**config.mk**
```make
export PLATFORM = asap7
export DESIGN_NAME = reg_writeback_flat
export DESIGN_NICKNAME = d
export VERILOG_FILES = /design/src/rtl/reg_writeback_pkg.sv /design/src/rtl/reg_writeback_if.sv /design/src/rtl/reg_writeback_fifo2.sv /design/src/rtl/reg_writeback.sv /design/src/flat_wrapper.sv
export SDC_FILE = /design/constraint.sdc
export NUM_CORES = 1
export LEC_CHECK = 0
export BUFFER_PORTS_ARGS = -buffer_cell BUFx2_ASAP7_75t_R
export CAP_MARGIN = 30
export CORE_AREA = 1 1 17.5 16
export CORNER = TC
export DETAILED_ROUTE_END_ITERATION = 8
export DIE_AREA = 0 0 18.5 17
export PLACE_DENSITY = 0.64
export SYNTH_ARGS = -nofsm -noshare
export SYNTH_HDL_FRONTEND = slang
export SYNTH_SLANG_ARGS = --single-unit
```
**constraint.sdc**
```tcl
# times in ps, capacitances in fF
create_clock -name clk -period 510 [get_ports clk]
set_input_delay 51 -clock clk [delete_from_list [all_inputs] [get_ports clk]]
set_output_delay 51 -clock clk [all_outputs]
set_load 10 [all_outputs]
```
**src/rtl/reg_writeback_pkg.sv**
```systemverilog
// Shared defaults and types for the register writeback block.
package reg_wb_pkg;

  localparam int ADDR_WIDTH_DEF = 5;
  localparam int WIDTH_DEF      = 32;
  localparam int DEPTH_DEF      = 16;

  typedef struct packed {
    logic [ADDR_WIDTH_DEF-1:0] rd;
    logic [WIDTH_DEF-1:0]      data;
  } wb_entry_t;

  typedef enum logic [1:0] {
    SRC_NONE = 2'd0,
    SRC_ALU  = 2'd1,
    SRC_LOAD = 2'd2
  } wb_src_e;

endpackage

```
**src/rtl/reg_writeback_if.sv**
```systemverilog
// Result, issue and register-file write signals of the writeback stage.
interface reg_writeback_if
  import reg_wb_pkg::*;
#(
  parameter int ADDR_WIDTH = ADDR_WIDTH_DEF,
  parameter int WIDTH      = WIDTH_DEF,
  parameter int DEPTH      = DEPTH_DEF
);

  logic                  alu_valid;
  logic                  alu_ready;
  logic [ADDR_WIDTH-1:0] alu_rd;
  logic [WIDTH-1:0]      alu_data;

  logic                  ld_valid;
  logic                  ld_ready;
  logic [ADDR_WIDTH-1:0] ld_rd;
  logic [WIDTH-1:0]      ld_data;

  logic                  issue_en;
  logic [ADDR_WIDTH-1:0] issue_rd;

  logic [DEPTH-1:0]      busy;
  logic                  reg_write_en;
  logic [ADDR_WIDTH-1:0] destination_reg;
  logic [WIDTH-1:0]      write_data;

  modport master (
    output alu_valid, alu_rd, alu_data,
    output ld_valid, ld_rd, ld_data,
    output issue_en, issue_rd,
    input  alu_ready, ld_ready,
    input  busy, reg_write_en, destination_reg, write_data
  );

  modport slave (
    input  alu_valid, alu_rd, alu_data,
    input  ld_valid, ld_rd, ld_data,
    input  issue_en, issue_rd,
    output alu_ready, ld_ready,
    output busy, reg_write_en, destination_reg, write_data
  );

endinterface

```
**src/rtl/reg_writeback_fifo2.sv**
```systemverilog
// Two-entry FIFO holding load results until they win the write port.
module wb_fifo2
  import reg_wb_pkg::*;
#(
  parameter type entry_t = wb_entry_t
) (
  input  logic       clk,
  input  logic       rst,
  input  logic       push,
  input  entry_t     push_data,
  input  logic       pop,
  output entry_t     head,
  output logic [1:0] count
);

  entry_t     mem_q [2];
  entry_t     mem_d [2];
  logic       wr_ptr_q, wr_ptr_d;
  logic       rd_ptr_q, rd_ptr_d;
  logic [1:0] count_q, count_d;
  logic       push_ok, pop_ok;

  always_comb begin
    push_ok  = push && (count_q != 2'd2);
    pop_ok   = pop && (count_q != 2'd0);
    mem_d    = mem_q;
    wr_ptr_d = wr_ptr_q;
    rd_ptr_d = rd_ptr_q;
    count_d  = count_q;
    if (push_ok) begin
      mem_d[wr_ptr_q] = push_data;
      wr_ptr_d        = ~wr_ptr_q;
    end
    if (pop_ok) begin
      rd_ptr_d = ~rd_ptr_q;
    end
    case ({push_ok, pop_ok})
      2'b10:   count_d = count_q + 2'd1;
      2'b01:   count_d = count_q - 2'd1;
      default: count_d = count_q;
    endcase
  end

  always_ff @(posedge clk or posedge rst) begin
    if (rst) begin
      mem_q[0] <= '0;
      mem_q[1] <= '0;
      wr_ptr_q <= 1'b0;
      rd_ptr_q <= 1'b0;
      count_q  <= '0;
    end else begin
      mem_q    <= mem_d;
      wr_ptr_q <= wr_ptr_d;
      rd_ptr_q <= rd_ptr_d;
      count_q  <= count_d;
    end
  end

  assign head  = mem_q[rd_ptr_q];
  assign count = count_q;

endmodule

```
**src/rtl/reg_writeback.sv**
```systemverilog
// Writeback arbiter: ALU results win the register-file port, loads queue in a
// 2-entry FIFO; also keeps the per-register pending-write scoreboard.
module reg_writeback
  import reg_wb_pkg::*;
#(
  parameter int ADDR_WIDTH = ADDR_WIDTH_DEF,
  parameter int WIDTH      = WIDTH_DEF,
  parameter int DEPTH      = DEPTH_DEF
) (
  input logic            clk,
  input logic            rst,
  reg_writeback_if.slave bus
);

  typedef struct packed {
    logic [ADDR_WIDTH-1:0] rd;
    logic [WIDTH-1:0]      data;
  } entry_t;

  entry_t           alu_entry, ld_entry, head, sel;
  wb_src_e          src;
  logic [1:0]       fifo_count;
  logic             alu_fire, ld_fire, pop;

  logic             reg_write_en_q, reg_write_en_d;
  logic [ADDR_WIDTH-1:0] destination_reg_q, destination_reg_d;
  logic [WIDTH-1:0] write_data_q, write_data_d;
  logic [DEPTH-1:0] busy_q, busy_d;
  logic [DEPTH-1:0] set_mask, clr_mask;

  function automatic logic rd_ok(input logic [ADDR_WIDTH-1:0] rd);
    return (rd != '0) && (32'(rd) < DEPTH);
  endfunction

  // A full FIFO blocks the ALU so the head is guaranteed to drain.
  assign bus.ld_ready  = (fifo_count < 2'd2);
  assign bus.alu_ready = (fifo_count != 2'd2);
  assign alu_fire      = bus.alu_valid && bus.alu_ready;
  assign ld_fire       = bus.ld_valid && bus.ld_ready;
  assign alu_entry     = '{rd: bus.alu_rd, data: bus.alu_data};
  assign ld_entry      = '{rd: bus.ld_rd, data: bus.ld_data};

  always_comb begin
    src = SRC_NONE;
    if (alu_fire) begin
      src = SRC_ALU;
    end else if (fifo_count != 2'd0) begin
      src = SRC_LOAD;
    end
  end

  assign pop = (src == SRC_LOAD);

  wb_fifo2 #(
    .entry_t(entry_t)
  ) u_fifo (
    .clk      (clk),
    .rst      (rst),
    .push     (ld_fire),
    .push_data(ld_entry),
    .pop      (pop),
    .head     (head),
    .count    (fifo_count)
  );

  always_comb begin
    sel = '0;
    case (src)
      SRC_ALU:  sel = alu_entry;
      SRC_LOAD: sel = head;
      default:  sel = '0;
    endcase
    reg_write_en_d    = (src != SRC_NONE) && rd_ok(sel.rd);
    destination_reg_d = reg_write_en_d ? sel.rd : destination_reg_q;
    write_data_d      = reg_write_en_d ? sel.data : write_data_q;
  end

  // Clear from the retiring write is applied before the new issue, so set wins.
  always_comb begin
    set_mask = '0;
    clr_mask = '0;
    if (bus.issue_en && rd_ok(bus.issue_rd)) begin
      set_mask = DEPTH'(1) << bus.issue_rd;
    end
    if (reg_write_en_q) begin
      clr_mask = DEPTH'(1) << destination_reg_q;
    end
    busy_d    = (busy_q & ~clr_mask) | set_mask;
    busy_d[0] = 1'b0;
  end

  always_ff @(posedge clk or posedge rst) begin
    if (rst) begin
      reg_write_en_q    <= 1'b0;
      destination_reg_q <= '0;
      write_data_q      <= '0;
      busy_q            <= '0;
    end else begin
      reg_write_en_q    <= reg_write_en_d;
      destination_reg_q <= destination_reg_d;
      write_data_q      <= write_data_d;
      busy_q            <= busy_d;
    end
  end

  assign bus.reg_write_en    = reg_write_en_q;
  assign bus.destination_reg = destination_reg_q;
  assign bus.write_data      = write_data_q;
  assign bus.busy            = busy_q;

endmodule

```
**src/flat_wrapper.sv**
```systemverilog
// flat-port wrapper written by rule: the top's interface ports become plain ports
module reg_writeback_flat import reg_wb_pkg::*;
#(
  parameter int ADDR_WIDTH = ADDR_WIDTH_DEF,
  parameter int WIDTH      = WIDTH_DEF,
  parameter int DEPTH      = DEPTH_DEF
)
  (clk, rst, bus_alu_valid, bus_alu_rd, bus_alu_data, bus_ld_valid, bus_ld_rd, bus_ld_data, bus_issue_en, bus_issue_rd, bus_alu_ready, bus_ld_ready, bus_busy, bus_reg_write_en, bus_destination_reg, bus_write_data);
  reg_writeback_if #(.ADDR_WIDTH(ADDR_WIDTH), .WIDTH(WIDTH), .DEPTH(DEPTH)) bus_i ();
  input logic clk;
  input logic rst;
  input wire logic [$bits(bus_i.alu_valid)-1:0] bus_alu_valid;
  input wire logic [$bits(bus_i.alu_rd)-1:0] bus_alu_rd;
  input wire logic [$bits(bus_i.alu_data)-1:0] bus_alu_data;
  input wire logic [$bits(bus_i.ld_valid)-1:0] bus_ld_valid;
  input wire logic [$bits(bus_i.ld_rd)-1:0] bus_ld_rd;
  input wire logic [$bits(bus_i.ld_data)-1:0] bus_ld_data;
  input wire logic [$bits(bus_i.issue_en)-1:0] bus_issue_en;
  input wire logic [$bits(bus_i.issue_rd)-1:0] bus_issue_rd;
  output wire logic [$bits(bus_i.alu_ready)-1:0] bus_alu_ready;
  output wire logic [$bits(bus_i.ld_ready)-1:0] bus_ld_ready;
  output wire logic [$bits(bus_i.busy)-1:0] bus_busy;
  output wire logic [$bits(bus_i.reg_write_en)-1:0] bus_reg_write_en;
  output wire logic [$bits(bus_i.destination_reg)-1:0] bus_destination_reg;
  output wire logic [$bits(bus_i.write_data)-1:0] bus_write_data;
  assign bus_i.alu_valid = bus_alu_valid;
  assign bus_i.alu_rd = bus_alu_rd;
  assign bus_i.alu_data = bus_alu_data;
  assign bus_i.ld_valid = bus_ld_valid;
  assign bus_i.ld_rd = bus_ld_rd;
  assign bus_i.ld_data = bus_ld_data;
  assign bus_i.issue_en = bus_issue_en;
  assign bus_i.issue_rd = bus_issue_rd;
  assign bus_alu_ready = bus_i.alu_ready;
  assign bus_ld_ready = bus_i.ld_ready;
  assign bus_busy = bus_i.busy;
  assign bus_reg_write_en = bus_i.reg_write_en;
  assign bus_destination_reg = bus_i.destination_reg;
  assign bus_write_data = bus_i.write_data;
  reg_writeback #(.ADDR_WIDTH(ADDR_WIDTH), .WIDTH(WIDTH), .DEPTH(DEPTH)) u_core (.clk(clk), .rst(rst), .bus(bus_i));
endmodule
```
==> run_results.csv, run 1 <==
group,metric,value,unit
detailed_routing,drt_first_pass_iters,4,
detailed_routing,postRouteAntennaNets,0,
sta,tightest_slew,239,ps
pwr,p_seq_share,33.8,%
placement,post-place-ws,85.9,ps
clock_network,post-cts-setup-buffers,0,
detailed_routing,wl_m4,191,um
clock_network,cts.sinks,131,
pwr,swShare,42.5,%
detailed_routing,post-route-drc-count,0,
detailed_routing,wl_m2,817,um
logic_synthesis,yosys-top-cells-area,"DFFASRHQNx1 (52%), NAND2x1 (14%), OA21x2 (12%), AO32x1 (5.2%), AO21x1 (4.1%)",
clock_network,cts-root-buf,"BUFx4",
die,ioPinCount,140,
global_route,grt_pass1_vias,6328,
clock_network,htreeDepth,4,
die,initial_core_util,39.1,%
run_status,status,"complete, no violations",
sta,min_period,422,ps
logic_synthesis,syn_area,95.7,um^2
finish,fin_nets,1025,
worst_setup_path,r2r_setup_slack,88,ps
pwr,combPwrFrac,50.0,%
global_route,grt_pass1_wl,3.21,mm
placement,detailed_place.area,112,um^2
pwr,switching_power,0.812,mW
finish,design_area,120,um^2
pwr,peakVddDrop,5.18,mV
sta,rsz0062_at_grt,"no",
global_route,grt_max_degree,87,
sta,final-setup-viol-count,0,
placement,io_buffer_count,138,
worst_setup_path,endpoint_kind,"flop",
worst_setup_path,cp_max_fo,38,
logic_synthesis,synth.avg_cell_area,0.148,um^2
finish,syn_to_final_growth,25.2,%
sta,finalMaxSlewViolations,0,
worst_setup_path,critPathLaunchType,"flop",
die,die_h,17,um
logic_synthesis,ys_ff_latch,131,
placement,placed_cells,989,
sta,tns,0,ps
global_route,grt_usage,8.03,%
detailed_routing,vias,6859,
pwr,total_power,1.91,mW
clock_network,cts_buffers,17,
pwr,p_clk_share,16.2,%
finish,instances_no_fill,1064,
logic_synthesis,yosysUniqueCellTypes,32,
placement,dpl.hpwl,1.41,mm
pwr,powerDensity,16000,mW/mm^2
detailed_routing,viasPerCell,6.45,
die,die-area,315,um^2
sta,timing.final.crit_share,82.8,%
detailed_routing,wire_per_inst,1.95,um
clock_network,cts.path.max_buffers,2,
clock_network,clock_latency,84,ps
logic_synthesis,yosysSeqAreaShare,51.9,%
sta,max_slew_margin,25.3,%
finish,nFillCells,1323,
run,max-cap-violations,0,
worst_setup_path,crit_type,"flop to flop",
logic_synthesis,yosys.area.top_type,"DFFASRHQNx1",
placement,place_congestion,0.543,
min_path,hp-class,"input port to async pin",
logic_synthesis,ys_warn_count,1,
pwr,internal_power,1.10,mW
die,core,245,um^2
die,num_rows,55,
worst_setup_path,r2r_cells,6,
finish,drive_gt1_share,36.7,%
logic_synthesis,synth_top_cell_area_share,51.9,%
sta,fin_ws,87.8,ps
finish,antenna_cells,0,
die,die_w,18.5,um
worst_setup_path,cp.arrival,485,ps
sta,clock_skew,5.77,ps
logic_synthesis,netlist_instances,648,
detailed_routing,m3_length,962,um
sta,whs,2.79,ps
finish,top_register,"u_core.u_fifo.mem_q",
pwr,p_leak,77.7,nW
worst_setup_path,required,573,ps
global_route,overflow,0,
sta,finalHoldViolations,0,
clock_network,cts_tree,"done",
detailed_routing,drt_wl_total,2.07,mm
sta,fmax,2.37,GHz
clock_network,cts.reportedPaths.clkPinSlew,14,ps
detailed_routing,drt_iter0_drc,197,
finish,final_util,49.0,%
finish,largest_reg_flops,74,
[critical path: stages, from the launching register on]
cell,delay [ps]
DFFASRHQNx1,92
INVx2,19
BUFx3,43
AOI21x1,18
OR2x2,72
NAND2x2,103
AO221x1,51
[kinds of logic after synthesis]
logic type | Yosys count | share of synthesized area (%)
AO/OA/AOI/OAI | 209 | 22.5
XOR/XNOR | 2 | 0.335
buffers and inverters | 113 | 7.38
flip-flops | 131 | 51.9
other | 2 | 0.0914
AND/OR/NAND/NOR | 191 | 17.8
[power by group through the flow]
stage               sequential (mW)  clock, mW  combinational (mW)
global placement              0.652          0               0.949
floorplan                     0.640          0               0.841
detailed placement            0.653          0               0.952
global route                  0.656      0.323               0.996
finish                        0.646      0.310               0.957
CTS                           0.646      0.313               0.961
[timing repair]
| item | in CTS | in global routing |
|---|---|---|
| endpoints found under the setup margin | 0 | 0 |
| hold buffers | 40 | 3 |
| endpoints found under the hold margin | 76 | 7 |
| resized for setup | 0 | 0 |
[layout by cell type, fill, tap and decap left out, types with 3 or more instances in the layout]
cell type and instances:
AO21x1 45, BUFx3 8, AND2x2 8, AND3x1 8
INVx1 64, INVx3 3, NOR2x1 6, NAND2x1 154
OA21x2 110, AO32x1 43, TIEHIx1 131, BUFx2 183
BUFx10 19, DFFASRHQNx1 131, OR3x1 6, AOI21x1 4
INVx4 3
[cell usage after synthesis]
| cell | count |
|---|---|
| INVx2 | 1 |
| OAI21x1 | 2 |
| OR3x1 | 6 |
| OR2x2 | 2 |
| OR4x1 | 2 |
| NAND2x1 | 154 |
| BUFx3 | 1 |
| NAND2x2 | 1 |
| AND4x1 | 1 |
| AO22x2 | 1 |
| AO21x1 | 45 |
| AOI22x1 | 1 |
| OA21x2 | 110 |
| AOI21x1 | 4 |
| BUFx2 | 41 |
| NAND3x1 | 2 |
| AO22x1 | 1 |
| INVx1 | 65 |
| TIELOx1 | 1 |
| AND3x1 | 8 |
| AO221x1 | 1 |
| TIEHIx1 | 1 |
| XOR2x2 | 1 |
| BUFx6f | 2 |
| DFFASRHQNx1 | 131 |
| AND5x1 | 1 |
| AO32x1 | 43 |
| NOR2x1 | 6 |
| AND2x2 | 8 |
| OA211x2 | 1 |
| XNOR2x2 | 1 |
| BUFx12f | 3 |
[metal layers]
| layer | up-vias | GRT usage [%] | part of all wire [%] |
|---|---|---|---|
| M7 | - | 0 | 0 |
| M1 | 2620 | - | - |
| M5 | 0 | 2.83 | 4.8 |
| M6 | 0 | 0 | 0 |
| M3 | 400 | 15.3 | 46 |
| M4 | 102 | 2.39 | 9.2 |
| M2 | 3737 | 19.1 | 39 |
[final cells by class]
type	count	area, um^2	area share, %
Tie cell	132	5.77	4.82
Clock buffer	23	4.30	3.59
Multi-Input combinational cell	402	38.9	32.5
Clock inverter	9	0.831	0.694
Inverter	66	2.95	2.46
Tap cell	110	3.21	2.68
Sequential cell	131	49.7	41.5
Timing Repair Buffer	191	14.2	11.8
[worst paths after layout]
check | endpoint | startpoint
setup / recovery | u_core.bus.destination_reg[1] | u_core.u_fifo.rd_ptr_q
hold / removal | u_core.bus.write_data[25] | rst
setup reg to reg | u_core.bus.destination_reg[1] | u_core.u_fifo.rd_ptr_q
hold reg to reg | u_core.bus.busy[3] | u_core.bus.busy[3]
max in group asynchronous | u_core.bus.write_data[6] | rst
min in group clk | u_core.u_fifo.mem_q[43] | bus_ld_data[6]
Power figures use the tool's default switching activity.
==> run 2: changes to the inputs <==
--- a/config.mk
+++ b/config.mk
@@ -11,7 +11,7 @@
 export CORNER = TC
 export DETAILED_ROUTE_END_ITERATION = 8
 export DIE_AREA = 0 0 18.5 17
-export PLACE_DENSITY = 0.64
+export PLACE_DENSITY = 0.67
 export SYNTH_ARGS = -nofsm -noshare
 export SYNTH_HDL_FRONTEND = slang
 export SYNTH_SLANG_ARGS = --single-unit
==> constraint.sdc (replaced) <==
# times in ps, capacitances in fF
create_clock -name clk -period 359 [get_ports clk]
set_input_delay 35.9 -clock clk [delete_from_list [all_inputs] [get_ports clk]]
set_output_delay 35.9 -clock clk [all_outputs]
set_load 10 [all_outputs]
==> run 2 against run 1 <==
  * Power is 43% higher
  * Sequential cell count unchanged
  * Utilization is 2.6 points higher
  * Die area stayed put
  * Wire length grew 3.5%
  * Highest routed layer unchanged
  * Cell area grew 5.3%
  * Register-to-register slack got worse by 48 ps
  * Combinational power rose by 44%
  * Setup slack worse by 48 ps
  * First-iteration DRC count shrank 34%
  * Maximum frequency is 32% higher
  * Count of clock-buffer cells in the layout down 2
==> run_results.csv, run 2 (same netlist as run 1, synthesis figures left out) <==
group,metric,value,unit
global_route,grt_max_degree,70,
clock_network,cts.sinks,131,
pwr,peakVddDrop,7.74,mV
clock_network,cts-root-buf,"BUFx4",
worst_setup_path,cp.arrival,383,ps
pwr,internal_power,1.57,mW
clock_network,post-cts-setup-buffers,0,
finish,final_util,51.6,%
pwr,combPwrFrac,50.6,%
die,die-area,315,um^2
global_route,overflow,0,
worst_setup_path,endpoint_kind,"flop",
detailed_routing,drt_first_pass_iters,4,
pwr,swShare,42.5,%
finish,nFillCells,1326,
die,initial_core_util,39.1,%
clock_network,cts_buffers,17,
sta,tightest_slew,195,ps
finish,layout_commonest_cell,"BUFx2",
detailed_routing,m3_length,1.01,mm
clock_network,cts_hold_buf,120,
run_status,status,"complete, no violations",
pwr,powerDensity,21700,mW/mm^2
sta,clock_skew,6.58,ps
sta,rsz0062_at_grt,"no",
detailed_routing,viasPerCell,6.36,
detailed_routing,post-route-drc-count,0,
detailed_routing,wire_per_inst,1.86,um
clock_network,cts.path.max_buffers,2,
die,die_h,17,um
clock_network,cts_tree,"done",
finish,fin_nets,1112,
worst_setup_path,cp_max_fo,35,
worst_setup_path,r2r_setup_slack,39,ps
global_route,grt_pass1_vias,6925,
placement,dpl.hpwl,1.45,mm
finish,mostFrequentLayoutCells,"BUFx2 (262), NAND2x1 (154), DFFASRHQNx1 (131), TIEHIx1 (131), OA21x2 (110)",
die,ioPinCount,140,
finish,drive_gt1_share,41.9,%
sta,finalMaxSlewViolations,0,
global_route,grt_usage,8.48,%
sta,max_slew_margin,38.9,%
detailed_routing,vias,7313,
detailed_routing,wl_m2,844,um
sta,tns,0,ps
die,num_rows,55,
sta,whs,1.85,ps
sta,min_period,320,ps
pwr,p_leak,84.1,nW
worst_setup_path,critPathLaunchType,"flop",
detailed_routing,postRouteAntennaNets,0,
sta,timing.final.crit_share,89.1,%
global_route,grt_pass1_wl,3.40,mm
clock_network,cts.reportedPaths.clkPinSlew,15,ps
detailed_routing,drt_iter0_drc,131,
sta,final-setup-viol-count,0,
clock_network,clock_latency,85,ps
die,die_w,18.5,um
clock_network,cts_resized,0,
sta,finalHoldViolations,0,
pwr,switching_power,1.16,mW
detailed_routing,wl_m4,186,um
worst_setup_path,required,422,ps
placement,place_congestion,0.548,
detailed_routing,drt_wl_total,2.14,mm
finish,largest_reg_flops,74,
run,max-cap-violations,0,
die,core,245,um^2
pwr,p_seq_share,33.6,%
clock_network,htreeDepth,4,
detailed_routing,top_layer,"M5",
pwr,p_clk_share,15.8,%
placement,io_buffer_count,138,
worst_setup_path,crit_type,"flop to flop",
finish,top_register,"u_core.u_fifo.mem_q",
finish,syn_to_final_growth,31.8,%
sta,fmax,3.13,GHz
finish,antenna_cells,0,
min_path,hp-class,"input port to flop",
==> run 2: worst paths after layout <==
check                                        from                        to  depth (start not counted)
setup / recovery           u_core.u_fifo.rd_ptr_q  u_core.bus.write_data[3]                          6
hold / removal                    bus_issue_rd[2]        u_core.bus.busy[9]                          4
setup reg to reg           u_core.u_fifo.rd_ptr_q  u_core.bus.write_data[3]                          6
hold reg to reg               u_core.bus.busy[12]       u_core.bus.busy[12]                          2
max in group asynchronous                     rst   u_core.u_fifo.mem_q[64]                          5
min in group asynchronous                     rst        u_core.bus.busy[6]                          4
==> run 2: critical path: stages (launching register included) <==
cell and delay [ps]:
DFFASRHQNx1 95, INVx2 37, AO21x1 27, AO22x2 28, BUFx3 53, AO21x1 32
OA21x2 21
==> run 2: final cells by class <==
type                            instances  area (um^2)  area share, %
Sequential cell                       131         49.7           39.4
Multi-Input combinational cell        402         38.9           30.8
Timing Repair Buffer                  278         20.7           16.4
Tie cell                              132         5.77           4.58
Clock buffer                           21         4.13           3.27
Tap cell                              110         3.21           2.54
Inverter                               66         2.95           2.33
Clock inverter                         10        0.889          0.705
==> run 2: power groups by stage <==
| stage | combinational [mW] | clock, mW | sequential (mW) |
|---|---|---|---|
| 5_1_grt | 1.44 | 0.452 | 0.933 |
| 2_1_floorplan | 1.19 | 0 | 0.908 |
| 3_3_place_gp | 1.35 | 0 | 0.927 |
| 6_report | 1.38 | 0.433 | 0.919 |
| 4_1_cts | 1.39 | 0.438 | 0.919 |
| 3_5_place_dp | 1.36 | 0 | 0.929 |
==> run 2: stage by stage <==
stage          cell area, um^2  worst slack [ps]  std cells  power [mW]
6_report                   126              39.3       1150        2.73
5_1_grt                    126              29.5       1150        2.83
4_1_cts                    126              41.1       1146        2.75
3_5_place_dp               112              45.7        995        2.29
3_3_place_gp               112              50.6        995        2.28
2_1_floorplan              101              13.2        778        2.10
==> run 2: metal layers <==
layer	vias to the layer above	GRT usage (%)
M1	2793	-
M2	3994	19.8
M3	417	16.5
M4	109	2.43
M5	0	2.94
M6	0	0
M7	-	0
==> run 3: changes to the inputs <==
--- a/config.mk
+++ b/config.mk
@@ -7,11 +7,12 @@
 export LEC_CHECK = 0
 export BUFFER_PORTS_ARGS = -buffer_cell BUFx2_ASAP7_75t_R
 export CAP_MARGIN = 30
-export CORE_AREA = 1 1 17.5 16
+export CORE_AREA = 1 1 20 18.3
 export CORNER = TC
 export DETAILED_ROUTE_END_ITERATION = 8
-export DIE_AREA = 0 0 18.5 17
-export PLACE_DENSITY = 0.67
+export DIE_AREA = 0 0 21 19.3
+export GPL_ROUTABILITY_DRIVEN = 0
+export PLACE_DENSITY = 0.54
 export SYNTH_ARGS = -nofsm -noshare
 export SYNTH_HDL_FRONTEND = slang
 export SYNTH_SLANG_ARGS = --single-unit
==> run 3 against run 2 <==
  * Non-clock buffer count unchanged
  * Via count is 0.33% higher
  * Wire length up 8.7%
  * Utilization decreased by 12 points
  * Count of clock-buffer cells in the layout is 4 higher
  * Largest power group unchanged
==> run_results.csv, run 3 (same netlist as run 1, synthesis figures left out) <==
group,metric,value,unit
placement,detailed_place.area,113,um^2
run_status,status,"complete, no violations",
die,die-area,405,um^2
worst_setup_path,endpoint_kind,"flop",
worst_setup_path,crit_type,"flop to flop",
worst_setup_path,required,424,ps
worst_setup_path,cp_max_fo,38,
detailed_routing,post-route-drc-count,0,
detailed_routing,vias,7337,
placement,dpl.hpwl,1.56,mm
finish,largest_reg_flops,74,
global_route,grt_max_degree,74,
clock_network,cts.sinks,131,
worst_setup_path,r2r_cells,8,
global_route,grt_usage,7.22,%
worst_setup_path,cp.arrival,375,ps
detailed_routing,drt_first_pass_iters,3,
detailed_routing,wl_m2,937,um
finish,nFillCells,1648,
placement,io_buffer_count,138,
pwr,internal_power,1.60,mW
pwr,total_power,2.77,mW
worst_setup_path,r2r_start,"u_core.u_fifo.rd_ptr_q",
pwr,peakVddDrop,6.11,mV
detailed_routing,drt_iter0_drc,179,
clock_network,clock_latency,85,ps
pwr,p_clk_share,16.4,%
die,core,322,um^2
die,ioPinCount,140,
detailed_routing,viasPerCell,6.29,
finish,antenna_cells,0,
sta,finalHoldViolations,0,
pwr,powerDensity,21800,mW/mm^2
detailed_routing,drt_wl_total,2.33,mm
pwr,switching_power,1.16,mW
worst_setup_path,r2r_setup_slack,50,ps
sta,finalMaxSlewViolations,0,
min_path,hp-class,"input port to flop",
worst_setup_path,critPathLaunchType,"flop",
sta,fmax,3.23,GHz
sta,final-setup-viol-count,0,
pwr,p_leak,84.9,nW
global_route,grt_pass1_wl,3.65,mm
finish,fin_nets,1112,
die,num_rows,63,
sta,rsz0062_at_grt,"no",
finish,mostFrequentLayoutCells,"BUFx2 (265), NAND2x1 (154), DFFASRHQNx1 (131), TIEHIx1 (131), OA21x2 (110)",
finish,top_register,"u_core.u_fifo.mem_q",
sta,max_slew_margin,56.7,%
pwr,p_seq_share,33.0,%
sta,tightest_slew,139,ps
clock_network,cts_resized,0,
clock_network,post-cts-setup-buffers,0,
detailed_routing,m3_length,1.11,mm
min_path,hold_depth,3,
clock_network,cts_tree,"done",
sta,clock_skew,5.55,ps
die,die_w,21,um
global_route,grt_pass1_vias,6973,
sta,min_period,309,ps
min_path,holdCritStartpoint,"bus_issue_rd[2]",
detailed_routing,wire_per_inst,2.00,um
pwr,combPwrFrac,50.6,%
finish,drive_gt1_share,41.9,%
finish,design_area,127,um^2
run,max-cap-violations,0,
clock_network,cts_hold_buf,125,
sta,tns,0,ps
clock_network,cts_buffers,17,
placement,post-place-ws,68.8,ps
die,die_h,19.3,um
finish,layout_commonest_cell,"BUFx2",
finish,final_util,39.4,%
clock_network,htreeDepth,4,
min_path,holdPathEnd,"u_core.bus.busy[13]",
sta,timing.final.crit_share,86.2,%
die,initial_core_util,29.7,%
clock_network,cts.path.max_buffers,2,
sta,fin_ws,49.7,ps
global_route,overflow,0,
finish,syn_to_final_growth,32.8,%
detailed_routing,wl_m4,188,um
clock_network,cts.reportedPaths.clkPinSlew,15,ps
worst_setup_path,r2r-end,"u_core.bus.destination_reg[1]",
pwr,swShare,42.0,%
detailed_routing,postRouteAntennaNets,0,
clock_network,cts-root-buf,"BUFx4",
run 3: power groups by stage:
stage | Clock, mW | Sequential, mW | Combinational (mW)
global route | 0.476 | 0.928 | 1.46
detailed placement | 0 | 0.924 | 1.38
finish | 0.454 | 0.913 | 1.40
floorplan | 0 | 0.908 | 1.19
global placement | 0 | 0.925 | 1.37
CTS | 0.462 | 0.915 | 1.41
run 3: layer usage:
metal	vias to the layer above	GRT usage (%)	share of wire, %
M1	2793	-	-
M2	4063	16.6	40
M3	377	14.3	48
M4	104	2.18	8.1
M5	0	2.34	4.1
M6	0	0	0
M7	-	0	0
run 3: worst max path at each step:
stage,start,end,cells after the start
after CTS,u_core.u_fifo.rd_ptr_q,u_core.bus.destination_reg[1],8
after detailed placement,u_core.u_fifo.rd_ptr_q,u_core.bus.destination_reg[1],7
after floorplan,u_core.u_fifo.count[1],u_core.bus.destination_reg[0],6
after global routing,u_core.u_fifo.rd_ptr_q,u_core.bus.destination_reg[1],8
final,u_core.u_fifo.rd_ptr_q,u_core.bus.destination_reg[1],8
after global placement,u_core.u_fifo.rd_ptr_q,u_core.bus.destination_reg[1],7
run 3: final cells by class:
class	instances	area, um^2	area share, %
flip-flops and latches	131	49.7	39.1
multi-input cells	402	38.9	30.6
repair buffers	278	20.9	16.5
tie cells	132	5.77	4.54
clock buffers	25	4.75	3.74
well taps	126	3.67	2.89
inverters	66	2.95	2.32
clock inverters	6	0.481	0.379
run 3: critical path, cell delays in order (launching register included):
cell         delay [ps]
DFFASRHQNx1          67
BUFx3                34
AND5x1               42
AOI21x1              12
OR2x2                32
NAND2x2              14
BUFx6f               35
AO221x1              36
BUFx2                18
run 3: per-stage QoR:
stage	hold WS, ps	cells
after floorplan	43.5	778
after global placement	56.1	1009
after detailed placement	56.9	1009
after CTS	0.271	1165
after global routing	0.149	1166
final	3.74	1166
